**src/rtl/pipe_perf_monitor.sv**
```systemverilog
// Pipeline performance monitor: cycle counter plus NUM_EVT saturating event counters with a registered readout.
// Optional PIPE_PERF_MONITOR_SNAPSHOT_EN adds snap_i and a shadow bank that feeds rd_data_o.
module pipe_perf_ctr #(
  parameter int CNT_W = 32
) (
  input  logic             clk_i,
  input  logic             rst_i,
  input  logic             clr_i,
  input  logic             inc_i,
`ifdef PIPE_PERF_MONITOR_SNAPSHOT_EN
  input  logic             snap_i,
  output logic [CNT_W-1:0] shd_o,
`endif
  output logic [CNT_W-1:0] cnt_o,
  output logic             ovf_o
);
  logic [CNT_W-1:0] cnt_q, cnt_d;
  logic             ovf_q, ovf_d;

  always_comb begin
    cnt_d = cnt_q;
    ovf_d = ovf_q;
    if (clr_i) begin
      cnt_d = '0;
      ovf_d = 1'b0;
    end else if (inc_i) begin
      if (&cnt_q) ovf_d = 1'b1;
      else        cnt_d = cnt_q + CNT_W'(1);
    end
  end

  always_ff @(posedge clk_i) begin
    if (rst_i) begin
      cnt_q <= '0;
      ovf_q <= 1'b0;
    end else begin
      cnt_q <= cnt_d;
      ovf_q <= ovf_d;
    end
  end

`ifdef PIPE_PERF_MONITOR_SNAPSHOT_EN
  // Shadow captures the post-increment value so a snap includes the current cycle.
  logic [CNT_W-1:0] shd_q, shd_d;
  always_comb begin
    shd_d = shd_q;
    if (clr_i)       shd_d = '0;
    else if (snap_i) shd_d = cnt_d;
  end
  always_ff @(posedge clk_i) begin
    if (rst_i) shd_q <= '0;
    else       shd_q <= shd_d;
  end
  assign shd_o = shd_q;
`endif

  assign cnt_o = cnt_q;
  assign ovf_o = ovf_q;
endmodule

module pipe_perf_monitor #(
  parameter int NUM_EVT = 4,
  parameter int CNT_W   = 32,
  parameter int LIMIT_W = 16,
  parameter int SEL_W   = 4
) (
  input  logic               clk_i,
  input  logic               rst_i,
  input  logic               start_i,
  input  logic               clear_i,
  input  logic [NUM_EVT-1:0] evt_i,
  input  logic [LIMIT_W-1:0] cycle_limit_i,
  input  logic [SEL_W-1:0]   rd_sel_i,
`ifdef PIPE_PERF_MONITOR_SNAPSHOT_EN
  input  logic               snap_i,
`endif
  output logic [CNT_W-1:0]   rd_data_o,
  output logic [NUM_EVT:0]   ovf_o,
  output logic               running_o,
  output logic               done_o
);
  typedef enum logic [1:0] {S_IDLE, S_RUN, S_HOLD, S_DONE} state_e;

  state_e                      state_q, state_d;
  logic                        running_q, done_q;
  logic [CNT_W-1:0]            rd_data_q, rd_data_d;
  logic [NUM_EVT:0][CNT_W-1:0] cnt, rd_src;
  logic [NUM_EVT:0]            inc;
  logic                        counting, hit;

  assign counting = (state_q == S_RUN) && start_i;
  assign inc      = {evt_i & {NUM_EVT{counting}}, counting};
  assign hit      = counting && (cycle_limit_i != '0) &&
                    ((cnt[0] + CNT_W'(1)) == CNT_W'(cycle_limit_i));

  for (genvar k = 0; k <= NUM_EVT; k++) begin : g_ctr
    pipe_perf_ctr #(.CNT_W(CNT_W)) u_ctr (
      .clk_i (clk_i),
      .rst_i (rst_i),
      .clr_i (clear_i),
      .inc_i (inc[k]),
`ifdef PIPE_PERF_MONITOR_SNAPSHOT_EN
      .snap_i(snap_i),
      .shd_o (rd_src[k]),
`endif
      .cnt_o (cnt[k]),
      .ovf_o (ovf_o[k])
    );
  end

`ifndef PIPE_PERF_MONITOR_SNAPSHOT_EN
  assign rd_src = cnt;
`endif

  always_comb begin
    state_d = state_q;
    if (clear_i) state_d = S_IDLE;
    else begin
      case (state_q)
        S_IDLE:  if (start_i) state_d = S_RUN;
        S_RUN:   if (!start_i) state_d = S_HOLD;
                 else if (hit) state_d = S_DONE;
        S_HOLD:  if (start_i) state_d = S_RUN;
        default: state_d = S_DONE;
      endcase
    end
  end

  always_ff @(posedge clk_i) begin
    if (rst_i) begin
      state_q   <= S_IDLE;
      running_q <= 1'b0;
      done_q    <= 1'b0;
    end else begin
      state_q   <= state_d;
      running_q <= (state_d == S_RUN);
      done_q    <= (state_d == S_DONE);
    end
  end

  // Readout reflects pre-edge values, so a clear still reports the old count once.
  always_comb begin
    rd_data_d = '0;
    for (int k = 0; k <= NUM_EVT; k++)
      if (rd_sel_i == SEL_W'(k)) rd_data_d = rd_src[k];
  end

  always_ff @(posedge clk_i) begin
    if (rst_i) rd_data_q <= '0;
    else       rd_data_q <= rd_data_d;
  end

  assign rd_data_o = rd_data_q;
  assign running_o = running_q;
  assign done_o    = done_q;
endmodule
```
**config.mk**
```make
export PLATFORM = ihp-sg13g2
export DESIGN_NAME = pipe_perf_monitor
export DESIGN_NICKNAME = d
export VERILOG_FILES = /design/src/rtl/pipe_perf_monitor.sv
export SDC_FILE = /design/constraint.sdc
export NUM_CORES = 1
export LEC_CHECK = 0
export CORE_MARGIN = 20
export CORE_UTILIZATION = 30
export CTS_BUF_LIST = sg13g2_buf_8 sg13g2_buf_16
export DETAILED_ROUTE_END_ITERATION = 12
export DONT_BUFFER_PORTS = 1
export HOLD_SLACK_MARGIN = 0.03
export PLACE_DENSITY = 0.4
export SLEW_MARGIN = 20
export SYNTH_ARGS = -nofsm -noshare
export SYNTH_HDL_FRONTEND = slang
export SYNTH_SLANG_ARGS = --single-unit
```
**constraint.sdc**
```tcl
create_clock -name clk_i -period 2.25 [get_ports clk_i]
set_input_delay 0.1125 -clock clk_i [delete_from_list [all_inputs] [get_ports clk_i]]
set_output_delay 0.1125 -clock clk_i [all_outputs]
set_load 0.1 [all_outputs]
```
# After elaboration in Yosys (flattened, before gate mapping)
# Index checks and enable logic that the tools add are counted.
dict set report totals {
  regBits 201
  memories 0
  in_bits 28
  latchBits 0
  mem_bits_rw 0
  romBits 0
  elab_cells 67
}
dict set report op_classes {
  n_div 0
  addsub 5
  muxes 10
  bitwise 6
  n_eq_ne 9
  reduce_logical 23
  n_lt_le_gt_ge 0
  shift 0
  mul 0
}
# op count
set op_table {}
lappend op_table {{$reduce_and A33 Y1} 5}
lappend op_table {{$add A32 B1 Y32 const B} 5}
lappend op_table {{$mux W32} 5}
lappend op_table {{$reduce_and A32 Y1} 5}
lappend op_table {{$eq A32 B16 Y1} 1}
lappend op_table {{$reduce_bool A16 Y1} 1}
lappend op_table {{$reduce_and A2 Y1} 5}
lappend op_table {{$eq A4 B2 Y1 const B} 2}
lappend op_table {{$mux W2} 4}
lappend op_table {{$not A1 Y1} 5}
lappend op_table {{$and A4 B4 Y4} 1}
lappend op_table {{$eq A2 B1 Y1 const B} 2}
lappend op_table {{$eq A2 B2 Y1 const B} 2}
lappend op_table {{$eq A4 B1 Y1 const B} 1}
lappend op_table {{$eq A4 B3 Y1 const B} 1}
lappend op_table {{$logic_not A4 Y1} 1}
lappend op_table {{$pmux W2 S2} 1}
lappend op_table {{$reduce_or A2 Y1} 2}
lappend op_table {{$logic_and A1 B1 Y1} 3}
lappend op_table {{$logic_not A2 Y1} 1}

# Longest topological paths before layout
# Gate-level depths: netlist of run 1.
dict set report logic_depth {
  ltp_word 9
  depth_mapped 11
  depth_no_buf 7
}

# Hierarchy
# Synthesis of run 1 repeated with hierarchy kept, for this count alone.
dict set report unflattened {
  hier_cells 1343
  hier_area_um2 21904.0
}
# mod instances seq_area_each_um2 cells_per_inst area_each_um2
set by_module_without_submodules {}
lappend by_module_without_submodules {pipe_perf_ctr 5 1616.6 203 3423.8}
lappend by_module_without_submodules {pipe_perf_monitor 1 1763.6 328 4785.1}

# Worst setup path after synthesis of run 1
# OpenSTA, ideal clock, no wires.
dict set report synth_path {
  path_kind {register -> register}
  from {register g_ctr[0].u_ctr.cnt_q[5]}
  to {register running_q (netlist: running_o)}
  period_less_slack_ns 1.536
  arrival_ns 1.418
  path_stages_with_launch 11
  setup_time_ns 0.118
  required_time_ns 2.132
  path_slack_ns 0.714
  path_buffers 3
  cell_sequence {dfrbpq_1 > buf_4 > and4_1 > buf_2 > nand4_1 > buf_4 > nor3_2 > mux2_1 > nor3_1 > nand4_1 > and3_1}
}
dict set report synth_via {
  elab_chain_cells 8
}
# element line
set synth_lines {}
lappend synth_lines {{start, declared} 17} ;# logic [CNT_W-1:0] cnt_q, cnt_d;
lappend synth_lines {{start signal, assigned} 37} ;# cnt_q <= cnt_d;
lappend synth_lines {{$add A32 B1 Y32} 94} ;# ((cnt[0] + CNT_W'(1)) == CNT_W'(cycle_limit_i));
lappend synth_lines {{$eq A32 B16 Y1} 94}
lappend synth_lines {{$logic_and A1 B1 Y1} 93} ;# assign hit = counting && (cycle_limit_i != '0) &&
lappend synth_lines {{$mux W2} 122} ;# else if (hit) state_d = S_DONE;
lappend synth_lines {{$mux W2} 121} ;# S_RUN: if (!start_i) state_d = S_HOLD;
lappend synth_lines {{$pmux W2 S2} 119} ;# case (state_q)
lappend synth_lines {{$mux W2} 117} ;# if (clear_i) state_d = S_IDLE;
lappend synth_lines {{$eq A2 B1 Y1} 136} ;# running_q <= (state_d == S_RUN);
lappend synth_lines {{end signal, assigned} 136}
lappend synth_lines {{end, declared} 85} ;# logic running_q, done_q;
# No other way between the ends.
# A chain may end at the register's enable or synchronous reset.

# Worst setup path in the final report of run 1
dict set report layout_path {
  from {register g_ctr[0].u_ctr.cnt_q[5]}
  to {register g_ctr[0].u_ctr.cnt_q[7]}
}
dict set report layout_via {
  elab_chain_cells 3
}
# element
set layout_lines {}
lappend layout_lines {{branches (longest 3 deep; another with $add A32 B1 Y32)}}
# Several ways; the timed one is not identified.

==> results.py, run 1 <==
metrics = {
    "flow_run": {
        "cap_violations": 0,
    },
    "layout": {
        "nNetsFinal": 1447,
        "antenna_cells": 0,
        "finalInstanceArea_um2": 22640,
        "final-seq-area_um2": 9847,
        "layout_common_cells": "dfrbpq_1, tiehi, nor2_1",
        "drive_gt1_share_pct": 4.011,
        "area_delta_synth_final_pct": 12.74,
        "multiInputGateArea_um2": 9058,
        "nFillCells": 4280,
    },
    "place": {
        "place.gp.congestion": 0.4916,
        "placed_cell_area_um2": 21130,
        "hpwl_um": 33040,
        "portBuffers": 0,
    },
    "synthesis": {
        "synth_cell_types": 35,
        "ys_warn_count": 1,
        "synthCells": 1215,
        "synth_area_um2": 20080,
        "ys_seq_area_share_pct": 49.05,
        "syn_area_per_cell_um2": 16.53,
        "ys_ff_latch": 201,
    },
    "critical_path": {
        "ff2ff_path_depth": 8,
        "required_ns": 2.44,
        "crit_type": "flip-flop to flip-flop",
        "r2r_slack_ns": 0.40,
        "path_buf_inv": 1,
        "cp_cell_sequence": "and4_1 > nand4_1 > nor4_1 > nor2_2 > buf_1 > nand2_1 > xor2_1 > nor2_1",
        "critPathArrivalTime_ns": 2.04,
        "r2r-start": "g_ctr[0].u_ctr.cnt_o[5]$_SDFFE_PP0P_",
        "critical-path-top-delay-family": "simple AND/OR/NAND/NOR gates",
        "cp_max_fo": 8,
        "cpMaxStageDelayCell": "nand4_1",
        "crit_path_start_kind": "flip-flop",
        "timing.rr.end": "g_ctr[0].u_ctr.cnt_o[7]$_SDFFE_PP0P_",
        "cp_slowest_stage_delay_ns": 0.29,
        "endpoint_kind": "flip-flop",
    },
    "global_routing": {
        "antenna_found_initial": 0,
        "grt_usage_pct": 6.203,
        "grt_pass1_vias": 8754,
        "gr-total-overflow": 0,
        "grt_pass1_wl_um": 63740,
        "grt_max_degree": 33,
    },
    "detailed_routing": {
        "routed_via_density": 5.821,
        "drc": 0,
        "first_pass_iters": 4,
        "wire_per_inst_um": 29.77,
        "vias": 8271,
        "drt_iter0_markers": 268,
        "drt-total-wl_um": 42300,
        "ant_nets": 0,
    },
    "sta": {
        "fanout_violations": 0,
        "clock.fmax_mhz": 540.3,
        "hold_viol_final": 0,
        "rsz0062_at_grt": "false",
        "max_slew.worst_pin.slew_ns": 0.6465,
        "setup_tns_ns": 0,
        "finalMaxSlewViolations": 0,
        "setup_viol": 0,
        "fin_crit_sh_pct": 82.25,
        "skew_ns": 0.01258,
        "relSlewSlack_pct": 74.22,
        "finalCriticalPeriod_ns": 1.851,
    },
    "clock_tree": {
        "cts_max_level": 2,
        "cts.repair.resized": 0,
        "clkTransAtPathRegs_ns": 0.03,
        "clock_latency_ns": 0.32,
        "cts_sinks": 201,
        "clk_path_buf_depth": 3,
        "cts_tree": "done",
        "cts_made_buffers": 31,
        "root_buffer": "buf_8",
    },
    "die": {
        "coreArea_um2": 65400,
        "die_y_um": 298.7,
        "start_util_pct": 30.70,
        "die-area_um2": 89220,
        "placementRows": 67,
        "taps": 0,
        "die_x_um": 298.7,
        "pin_count": 67,
    },
    "pwr": {
        "p_leak_nw": 2741,
        "p_sw_share_pct": 15.19,
        "pwr-share-comb_pct": 1.8,
        "switching_power_w": 0.001236,
        "pwr-share-clk_pct": 38.6,
        "internal-power_w": 0.006898,
        "powerDensity_nw_per_um2": 359.5,
        "power.total_w": 0.008137,
        "p_seq_share_pct": 59.6,
        "vdd_drop_max_v": 0.005259,
    },
    "hold_path": {
        "hold_depth": 3,
        "hold_path_end": "g_ctr[1].u_ctr.cnt_o[30]$_SDFFE_PP0P_",
        "min_from": "rst_i",
        "holdCritPathClass": "input pin to flip-flop",
    },
    "run_status": {
        "status": "complete, no violations",
    },
}
-- power groups by stage --
stage | sequential (W) | clock [W] | combinational [W]
CTS | 0.00484 | 0.00323 | 0.000143
floorplan | 0.00489 | 0 | 0.000105
finish | 0.00485 | 0.00314 | 0.000146
global placement | 0.00489 | 0 | 0.000135
detailed placement | 0.00489 | 0 | 0.000134
global route | 0.00484 | 0.00336 | 0.000170
-- how the worst max path moves through the flow --
stage | startpoint | end | slack, ns | cells past startpoint
finish | g_ctr[0].u_ctr.cnt_o[5]$_SDFFE_PP0P_ | g_ctr[0].u_ctr.cnt_o[7]$_SDFFE_PP0P_ | 0.40 | 8
global route | g_ctr[0].u_ctr.cnt_o[5]$_SDFFE_PP0P_ | g_ctr[0].u_ctr.cnt_o[7]$_SDFFE_PP0P_ | 0.24 | 8
CTS | g_ctr[0].u_ctr.cnt_o[5]$_SDFFE_PP0P_ | g_ctr[0].u_ctr.cnt_o[7]$_SDFFE_PP0P_ | 0.39 | 8
detailed placement | g_ctr[0].u_ctr.cnt_o[5]$_SDFFE_PP0P_ | g_ctr[0].u_ctr.cnt_o[7]$_SDFFE_PP0P_ | 0.40 | 8
global placement | state_q[0]$_SDFF_PP0_ | g_ctr[3].u_ctr.cnt_o[30]$_SDFFE_PP0P_ | 0.40 | 8
floorplan | g_ctr[0].u_ctr.cnt_o[5]$_SDFFE_PP0P_ | running_o$_SDFF_PP0_ | 0.71 | 10
-- Yosys cell counts, drive strengths merged --
cell    number  share of area, %
dfrbpq     201                49
nor2       184               6.8
buf        112               4.9
xor2        80               5.8
xnor2       70               5.1
nand2       63               2.3
a21oi       60               2.7
nand3       59               2.7
and2        57               2.6
nand4       47               2.5
nor3        43               2.1
a221oi      35               2.5
a22oi       35               1.9
inv         35              0.95
and3        26               1.6
nor4        25               1.6
and4        20               1.4
o21ai       18              0.81
nand2b      12              0.54
or2          7              0.32
mux2         6              0.54
or4          6              0.43
a21o         4              0.25
or3          4              0.25
nor2b        3              0.14
nand3b       2              0.13
tiehi        1             0.036
-- metal layers --
metal / wire [um] / vias up / part of all wire (%) / global-route usage, %
Metal1: - / 4541 / - / -
Metal2: 22670 / 3698 / 54 / 14.83
Metal3: 19520 / 32 / 46 / 10.41
Metal4: 110 / 0 / 0.26 / 0
Metal5: 0 / - / 0 / 0
-- sequential cells by signal (all words and copies together) (netlist names) --
name,flops
running_o,1
g_ctr.u_ctr.ovf_o,5
done_o,1
state_q,2
g_ctr.u_ctr.cnt_o,160
rd_data_o,32
-- worst min-delay path: cells and delay by family --
kind | cells | cell delay (ns)
simple gates | 1 | 0.13
compound gates | 2 | 0.12
-- kinds of logic (layout without fill, tap and decap cells) --
kind of cell / Yosys count / after routing / synth area share, %
xor gates and xnor gates: 150 / 150 / 10.84
AOI/OAI and AO/OA: 152 / 152 / 8.226
buffers and inverters: 147 / 153 / 5.811
other: 1 / 201 / 0.03615
DFF: 201 / 201 / 49.05
and+or+nand+nor: 558 / 558 / 25.49
muxes: 6 / 6 / 0.5422
-- stage by stage --
stage / setup WS [ns] / util, % / hold WS, ns / cells
after floorplan: 0.7138 / - / 0.2470 / 1415
after global placement: 0.4011 / 32.31 / 0.1958 / 1379
after detailed placement: 0.4022 / 32.31 / 0.2004 / 1379
after CTS: 0.3857 / 34.56 / 0.06199 / 1416
after global routing: 0.2357 / 34.61 / 0.08864 / 1421
final: 0.3993 / 34.61 / 0.08113 / 1421
-- layout make-up --
class	instances	area share (%)
timing repair buffer	83	2.845
sequential	201	43.50
tie	201	6.444
inverter	35	0.8416
clock buffer	34	6.332
multi-input combinational	866	40.01
clock inverter	1	0.02405
-- timing repair --
item	4_1_cts	5_1_grt
hold buffers	2	0
hold endpoints to repair	36	0
setup buffers	0	0
No activity file was read; power rests on OpenSTA's default activity.
==> run 2, diff against run 1 <==
--- a/config.mk
+++ b/config.mk
@@ -11,7 +11,7 @@
 export DETAILED_ROUTE_END_ITERATION = 12
 export DONT_BUFFER_PORTS = 1
 export HOLD_SLACK_MARGIN = 0.03
-export PLACE_DENSITY = 0.4
+export PLACE_DENSITY = 0.42
 export SLEW_MARGIN = 20
 export SYNTH_ARGS = -nofsm -noshare
 export SYNTH_HDL_FRONTEND = slang
==> constraint.sdc (replaced) <==
create_clock -name clk_i -period 1.53 [get_ports clk_i]
set_input_delay 0.0765 -clock clk_i [delete_from_list [all_inputs] [get_ports clk_i]]
set_output_delay 0.0765 -clock clk_i [all_outputs]
set_load 0.1 [all_outputs]
==> run 2 against run 1 <==
Effect of this change:
- sequential power increased by 47%
- the run now ends with setup timing unresolved
- clock power increased by 46%
- fmax increased by 20%
==> results.py, run 2 (synthesized netlist as in run 1, its figures left out) <==
metrics = {
    "run_status": {
        "status": "finished with violations",
        "violations": "setup timing",
    },
    "flow_run": {
        "cap_violations": 0,
    },
    "sta": {
        "fin_ws_ns": -0.01138,
        "finalCriticalPeriod_ns": 1.541,
        "fanout_violations": 0,
        "rsz0062_at_grt": "true",
        "skew_ns": 0.01020,
        "finalMaxSlewViolations": 0,
        "max_slew.worst_pin.slew_ns": 0.4795,
        "hold_viol_final": 0,
        "clock.fmax_mhz": 648.8,
        "relSlewSlack_pct": 80.88,
        "setup_viol": 4,
        "fin_crit_sh_pct": 100.7,
    },
    "global_routing": {
        "antenna_found_initial": 0,
        "grt_pass1_wl_um": 64930,
        "grt_usage_pct": 6.284,
        "grt_max_degree": 33,
        "gr-total-overflow": 0,
        "grt_pass1_vias": 9391,
    },
    "hold_path": {
        "min_from": "rst_i",
        "hold_depth": 2,
        "hold_path_end": "g_ctr[4].u_ctr.cnt_o[24]$_SDFFE_PP0P_",
        "holdCritPathClass": "input pin to flip-flop",
    },
    "critical_path": {
        "ff2ff_path_depth": 8,
        "crit_path_start_kind": "flip-flop",
        "required_ns": 1.73,
        "cp_max_fo": 4,
        "timing.rr.end": "running_o$_SDFF_PP0_",
        "r2r_slack_ns": -0.01,
        "crit_start": "g_ctr[0].u_ctr.cnt_o[6]$_SDFFE_PP0P_",
        "endpoint_kind": "flip-flop",
        "crit_type": "flip-flop to flip-flop",
        "r2r-start": "g_ctr[0].u_ctr.cnt_o[6]$_SDFFE_PP0P_",
        "critPathArrivalTime_ns": 1.74,
    },
    "die": {
        "taps": 0,
        "start_util_pct": 30.70,
        "die_y_um": 298.7,
        "die_x_um": 298.7,
        "placementRows": 67,
        "die-area_um2": 89220,
        "pin_count": 67,
        "coreArea_um2": 65400,
    },
    "place": {
        "placed_cell_area_um2": 22530,
        "hpwl_um": 34420,
        "place.gp.congestion": 0.5002,
        "place_inst": 1553,
        "portBuffers": 0,
    },
    "layout": {
        "finalInstanceArea_um2": 24760,
        "nNetsFinal": 1669,
        "antenna_cells": 0,
        "layout_common_cells": "buf_1, tiehi, dfrbpq_1",
        "largest_reg_flops": 160,
        "layout_commonest_cell": "buf_1",
        "fin_cells": 1643,
        "drive_gt1_share_pct": 9.191,
        "area_delta_synth_final_pct": 23.30,
    },
    "pwr": {
        "p_leak_nw": 2617,
        "powerDensity_nw_per_um2": 482.3,
        "power.total_w": 0.01194,
        "pwr-share-clk_pct": 38.4,
        "vdd_drop_max_v": 0.005483,
        "internal-power_w": 0.01016,
        "p_sw_share_pct": 14.89,
        "switching_power_w": 0.001777,
        "p_seq_share_pct": 59.7,
        "pwr-share-comb_pct": 2.0,
    },
    "clock_tree": {
        "cts_tree": "done",
        "clkTransAtPathRegs_ns": 0.03,
        "clock_latency_ns": 0.31,
        "cts_sinks": 201,
        "cts_made_buffers": 31,
        "root_buffer": "buf_8",
        "cts_max_level": 2,
        "clk_path_buf_depth": 3,
    },
    "detailed_routing": {
        "wire_per_inst_um": 26.46,
        "ant_nets": 0,
        "routed_via_density": 5.478,
        "vias": 9001,
        "drc": 0,
        "drt_iter0_markers": 280,
        "first_pass_iters": 4,
        "drt-total-wl_um": 43470,
    },
}
-- run 2: repair_timing --
action                                  CTS  global route
cloned                                    0             0
endpoints found under the setup margin   24           120
hold buffers                              2             0
resized for setup                        14            57
hold endpoints to repair                 36             0
setup buffers                            16            36
pin swaps                                20            63
-- run 2: cell type report --
cell class	instances	area (um^2)
Fill cell	4248	40650
Multi-Input combinational cell	866	9310
Tie cell	201	1459
Sequential cell	201	9849
Clock inverter	1	5.443
Clock buffer	34	1433
Timing Repair Buffer	305	2508
Inverter	35	192.3
-- run 2: how the worst max path moves through the flow --
stage | endpoint | depth (start not counted)
finish | running_o$_SDFF_PP0_ | 8
global route | running_o$_SDFF_PP0_ | 8
CTS | running_o$_SDFF_PP0_ | 7
detailed placement | running_o$_SDFF_PP0_ | 7
global placement | state_q[1]$_SDFF_PP0_ | 7
floorplan | running_o$_SDFF_PP0_ | 10
-- run 2: critical path, cell delays in order (launching register included) --
cell	delay (ns)
dfrbpq_1	0.18
and4_1	0.19
and4_2	0.23
buf_2	0.10
nand4_1	0.11
a22oi_1	0.14
and4_1	0.20
nand4_1	0.19
and3_1	0.12
-- run 2: metrics by stage --
stage	hold WS, ns	setup TNS, ns	setup WS, ns	utilization, %
6_report	0.04390	-0.02159	-0.01138	37.85
2_1_floorplan	0.2110	0	0.009373	-
3_3_place_gp	0.1567	-0.7621	-0.2121	34.44
3_5_place_dp	0.1576	-0.8484	-0.1948	34.44
4_1_cts	0.03620	-0.1588	-0.05778	36.97
5_1_grt	0.04608	-4.056	-0.1810	37.85
-- run 2: power by group through the flow --
stage / logic [W] / clock network, W / registers [W]
floorplan: 0.000154 / 0 / 0.00719
global placement: 0.000210 / 0 / 0.00719
detailed placement: 0.000210 / 0 / 0.00719
CTS: 0.000224 / 0.00468 / 0.00712
global route: 0.000272 / 0.00489 / 0.00712
finish: 0.000235 / 0.00458 / 0.00713
-- run 2: routing by layer --
| metal | routed length (um) | track usage (%) | up-vias |
|---|---|---|---|
| Metal1 | - | - | 4998 |
| Metal2 | 22920 | 14.63 | 3958 |
| Metal3 | 20170 | 10.86 | 45 |
| Metal4 | 383 | 0 | 0 |
| Metal5 | 0 | 0 | - |
==> run 3, diff against run 2 <==
--- a/config.mk
+++ b/config.mk
@@ -5,7 +5,7 @@
 export SDC_FILE = /design/constraint.sdc
 export NUM_CORES = 1
 export LEC_CHECK = 0
-export CORE_MARGIN = 20
+export CORE_MARGIN = 22
 export CORE_UTILIZATION = 30
 export CTS_BUF_LIST = sg13g2_buf_8 sg13g2_buf_16
 export DETAILED_ROUTE_END_ITERATION = 12
@@ -15,4 +15,5 @@
 export SLEW_MARGIN = 20
 export SYNTH_ARGS = -nofsm -noshare
 export SYNTH_HDL_FRONTEND = slang
+export SYNTH_HIERARCHICAL = 1
 export SYNTH_SLANG_ARGS = --single-unit
==> run 3 against run 2 <==
Effect of this change:
- the run now ends clean
- flip-flop and latch count stayed put
- non-clock buffer count is 32 higher
- synthesized area is 9.1% higher
- final area is 10% higher
- utilization is 0.14 points lower
- fmax is 2.6% higher
- die area is 11% higher
- critical path depth is 1 higher
- sequential power hardly changed
- combinational power is 4% higher
- largest power group unchanged
==> results.py, run 3 <==
metrics = {
    "hold_path": {
        "holdCritPathClass": "input pin to flip-flop",
        "hold_path_end": "g_ctr[0].u_ctr/cnt_o[20]$_SDFFE_PP0P_",
        "hold_depth": 2,
        "min_from": "rst_i",
    },
    "die": {
        "start_util_pct": 30.26,
        "die-area_um2": 98730,
        "die_x_um": 314.2,
        "die_y_um": 314.2,
        "placementRows": 71,
        "coreArea_um2": 72400,
        "taps": 0,
        "pin_count": 67,
    },
    "sta": {
        "clock.fmax_mhz": 665.4,
        "relSlewSlack_pct": 81.80,
        "setup_tns_ns": 0,
        "fanout_violations": 0,
        "skew_ns": 0.007109,
        "setup_viol": 0,
        "fin_crit_sh_pct": 98.22,
        "max_slew.worst_pin.slew_ns": 0.4563,
        "rsz0062_at_grt": "true",
        "hold_viol_final": 0,
        "finalMaxSlewViolations": 0,
        "finalCriticalPeriod_ns": 1.503,
    },
    "detailed_routing": {
        "drt-total-wl_um": 54080,
        "ant_nets": 0,
        "wire_per_inst_um": 29.55,
        "vias": 11170,
        "routed_via_density": 6.106,
        "drt_iter0_markers": 467,
        "drc": 0,
        "first_pass_iters": 4,
    },
    "critical_path": {
        "required_ns": 1.73,
        "critPathArrivalTime_ns": 1.70,
        "ff2ff_path_depth": 9,
        "r2r-start": "state_q[1]$_SDFF_PP0_",
        "cpMaxStageDelayCell": "and4_2",
        "cp_common_cell": "and2_1",
        "crit_path_start_kind": "flip-flop",
        "cp_cell_sequence": "nand3b_1 > inv_2 > and2_1 > and2_1 > and4_2 > nand3_1 > buf_4 > or3_2 > a21oi_2",
        "crit_type": "flip-flop to flip-flop",
        "endpoint_kind": "flip-flop",
        "cp_slowest_stage_delay_ns": 0.25,
        "timing.rr.end": "g_ctr[3].u_ctr/cnt_o[25]$_SDFFE_PP0P_",
        "r2r_slack_ns": 0.03,
        "crit_start": "state_q[1]$_SDFF_PP0_",
        "cp_max_fo": 7,
    },
    "synthesis": {
        "synthCells": 1343,
        "synth_top_cell_by_area": "dfrbpq_1",
        "ys_ff_latch": 201,
        "synth_area_um2": 21910,
        "synth_commonest_cells": "dfrbpq_1, a21oi_1, o21ai_1",
        "synth_area_leaders": "dfrbpq_1, a21oi_1, o21ai_1, nand4_1, or3_2",
        "syn_area_per_cell_um2": 16.31,
        "post-synth-top-count-cell": "dfrbpq_1",
        "ys_seq_area_share_pct": 44.95,
        "ys_warn_count": 8,
        "synthDominantCellAreaShare_pct": 44.95,
        "synth_cell_types": 34,
        "ys.flop_type": "dfrbpq_1",
    },
    "flow_run": {
        "cap_violations": 0,
    },
    "pwr": {
        "internal-power_w": 0.01016,
        "p_leak_nw": 2918,
        "p_seq_share_pct": 59.3,
        "powerDensity_nw_per_um2": 440.0,
        "switching_power_w": 0.001849,
        "p_sw_share_pct": 15.39,
        "vdd_drop_max_v": 0.007157,
        "pwr-share-comb_pct": 2.0,
        "pwr-share-clk_pct": 38.6,
    },
    "place": {
        "hpwl_um": 41810,
        "place_inst": 1736,
        "portBuffers": 0,
        "place.gp.congestion": 0.4939,
    },
    "clock_tree": {
        "clkTransAtPathRegs_ns": 0.03,
        "clock_latency_ns": 0.33,
        "cts_made_buffers": 31,
        "clk_path_buf_depth": 3,
        "root_buffer": "buf_8",
        "cts_sinks": 201,
        "cts_max_level": 2,
        "cts_tree": "done",
    },
    "global_routing": {
        "gr-total-overflow": 0,
        "metal4_usage_pct": 0.1084,
        "grt_max_degree": 33,
        "grtUsagemetal3_pct": 11.99,
        "antenna_found_initial": 0,
        "busiest_layer": "Metal2",
        "grt_use_metal2_pct": 16.60,
        "grt_pass1_vias": 11590,
        "grt_pass1_wl_um": 80600,
        "grt_usage_pct": 7.061,
    },
    "layout": {
        "antenna_cells": 0,
        "layout_common_cells": "buf_1, tiehi, dfrbpq_1",
        "area_delta_synth_final_pct": 24.63,
        "drive_gt1_share_pct": 16.01,
        "layout_commonest_cell": "buf_1",
        "nNetsFinal": 1856,
        "largest_reg_flops": 160,
        "post-route-util_pct": 37.71,
        "fin_cells": 1830,
    },
    "run_status": {
        "status": "complete, no violations",
    },
}
run 3: cell count changes after synthesis, moves of 47 or more:
cell	delta
a21oi_1	+63
xor2_1	-78
o21ai_1	+102
or3_2	+50
xnor2_1	-47
nor2_1	-102
run 3: per-layer routing:
layer   wire length, um  part of all wire, %
Metal3            25260                   47
Metal5                0                    0
Metal4              853                  1.6
Metal2            27970                   52
run 3: worst max path at each step:
stage | to | slack (ns)
final | g_ctr[3].u_ctr/cnt_o[25]$_SDFFE_PP0P_ | 0.03
after global routing | g_ctr[4].u_ctr/cnt_o[19]$_SDFFE_PP0P_ | -0.09
after CTS | state_q[1]$_SDFF_PP0_ | 0.002
after detailed placement | g_ctr[1].u_ctr/cnt_o[11]$_SDFFE_PP0P_ | -0.13
after global placement | g_ctr[1].u_ctr/cnt_o[12]$_SDFFE_PP0P_ | -0.07
after floorplan | g_ctr[1].u_ctr/cnt_o[21]$_SDFFE_PP0P_ | 0.03
run 3: layout make-up:
| type | count | area [um^2] |
|---|---|---|
| Clock inverter | 1 | 5.443 |
| Timing Repair Buffer | 337 | 3059 |
| Multi-Input combinational cell | 1023 | 11290 |
| Sequential cell | 201 | 9870 |
| Fill cell | 4704 | 45100 |
| Clock buffer | 34 | 1433 |
| Inverter | 33 | 181.4 |
| Tie cell | 201 | 1459 |
run 3: kinds of logic (layout without fill, tap and decap cells):
family	Yosys count	in the layout	synth area share, %
buf+inv	113	405	4.423
flops	201	201	44.95
xor+xnor	25	25	1.657
other cells	6	201	0.1988
compound gates	360	360	17.20
simple gates	614	614	29.58
mux	24	24	1.988
run 3: worst max-delay path, delay by kind of cell (launching register included):
family          cells  cell delay, ns
simple gates        6            0.92
buf+inv             2            0.23
flops               1            0.17
compound gates      1            0.07
run 3: what timing repair did:
item                                   CTS  global route
setup endpoints to repair               84           131
setup buffers                            5            44
gates resized for setup                  5            98
pin swaps                                7            75
hold buffers                             8             0
endpoints found under the hold margin   76             0
run 3: per-stage QoR:
stage / setup WS (ns) / area (um^2) / total power [W] / hold WS, ns
floorplan: 0.02855 / 23320 / 0.007341 / 0.2193
global placement: -0.06717 / 24870 / 0.007393 / 0.2066
detailed placement: -0.1327 / 24870 / 0.007394 / 0.2140
CTS: 0.001667 / 26510 / 0.01211 / 0.03678
global route: -0.08660 / 27300 / 0.01236 / 0.04749
finish: 0.02719 / 27300 / 0.01201 / 0.05143
run 3: power groups by stage:
stage | combinational [W] | clock [W] | sequential [W]
after floorplan | 0.000154 | 0 | 0.00719
after global placement | 0.000205 | 0 | 0.00719
after detailed placement | 0.000206 | 0 | 0.00719
after CTS | 0.000235 | 0.00475 | 0.00712
after global routing | 0.000281 | 0.00495 | 0.00712
final | 0.000244 | 0.00464 | 0.00713
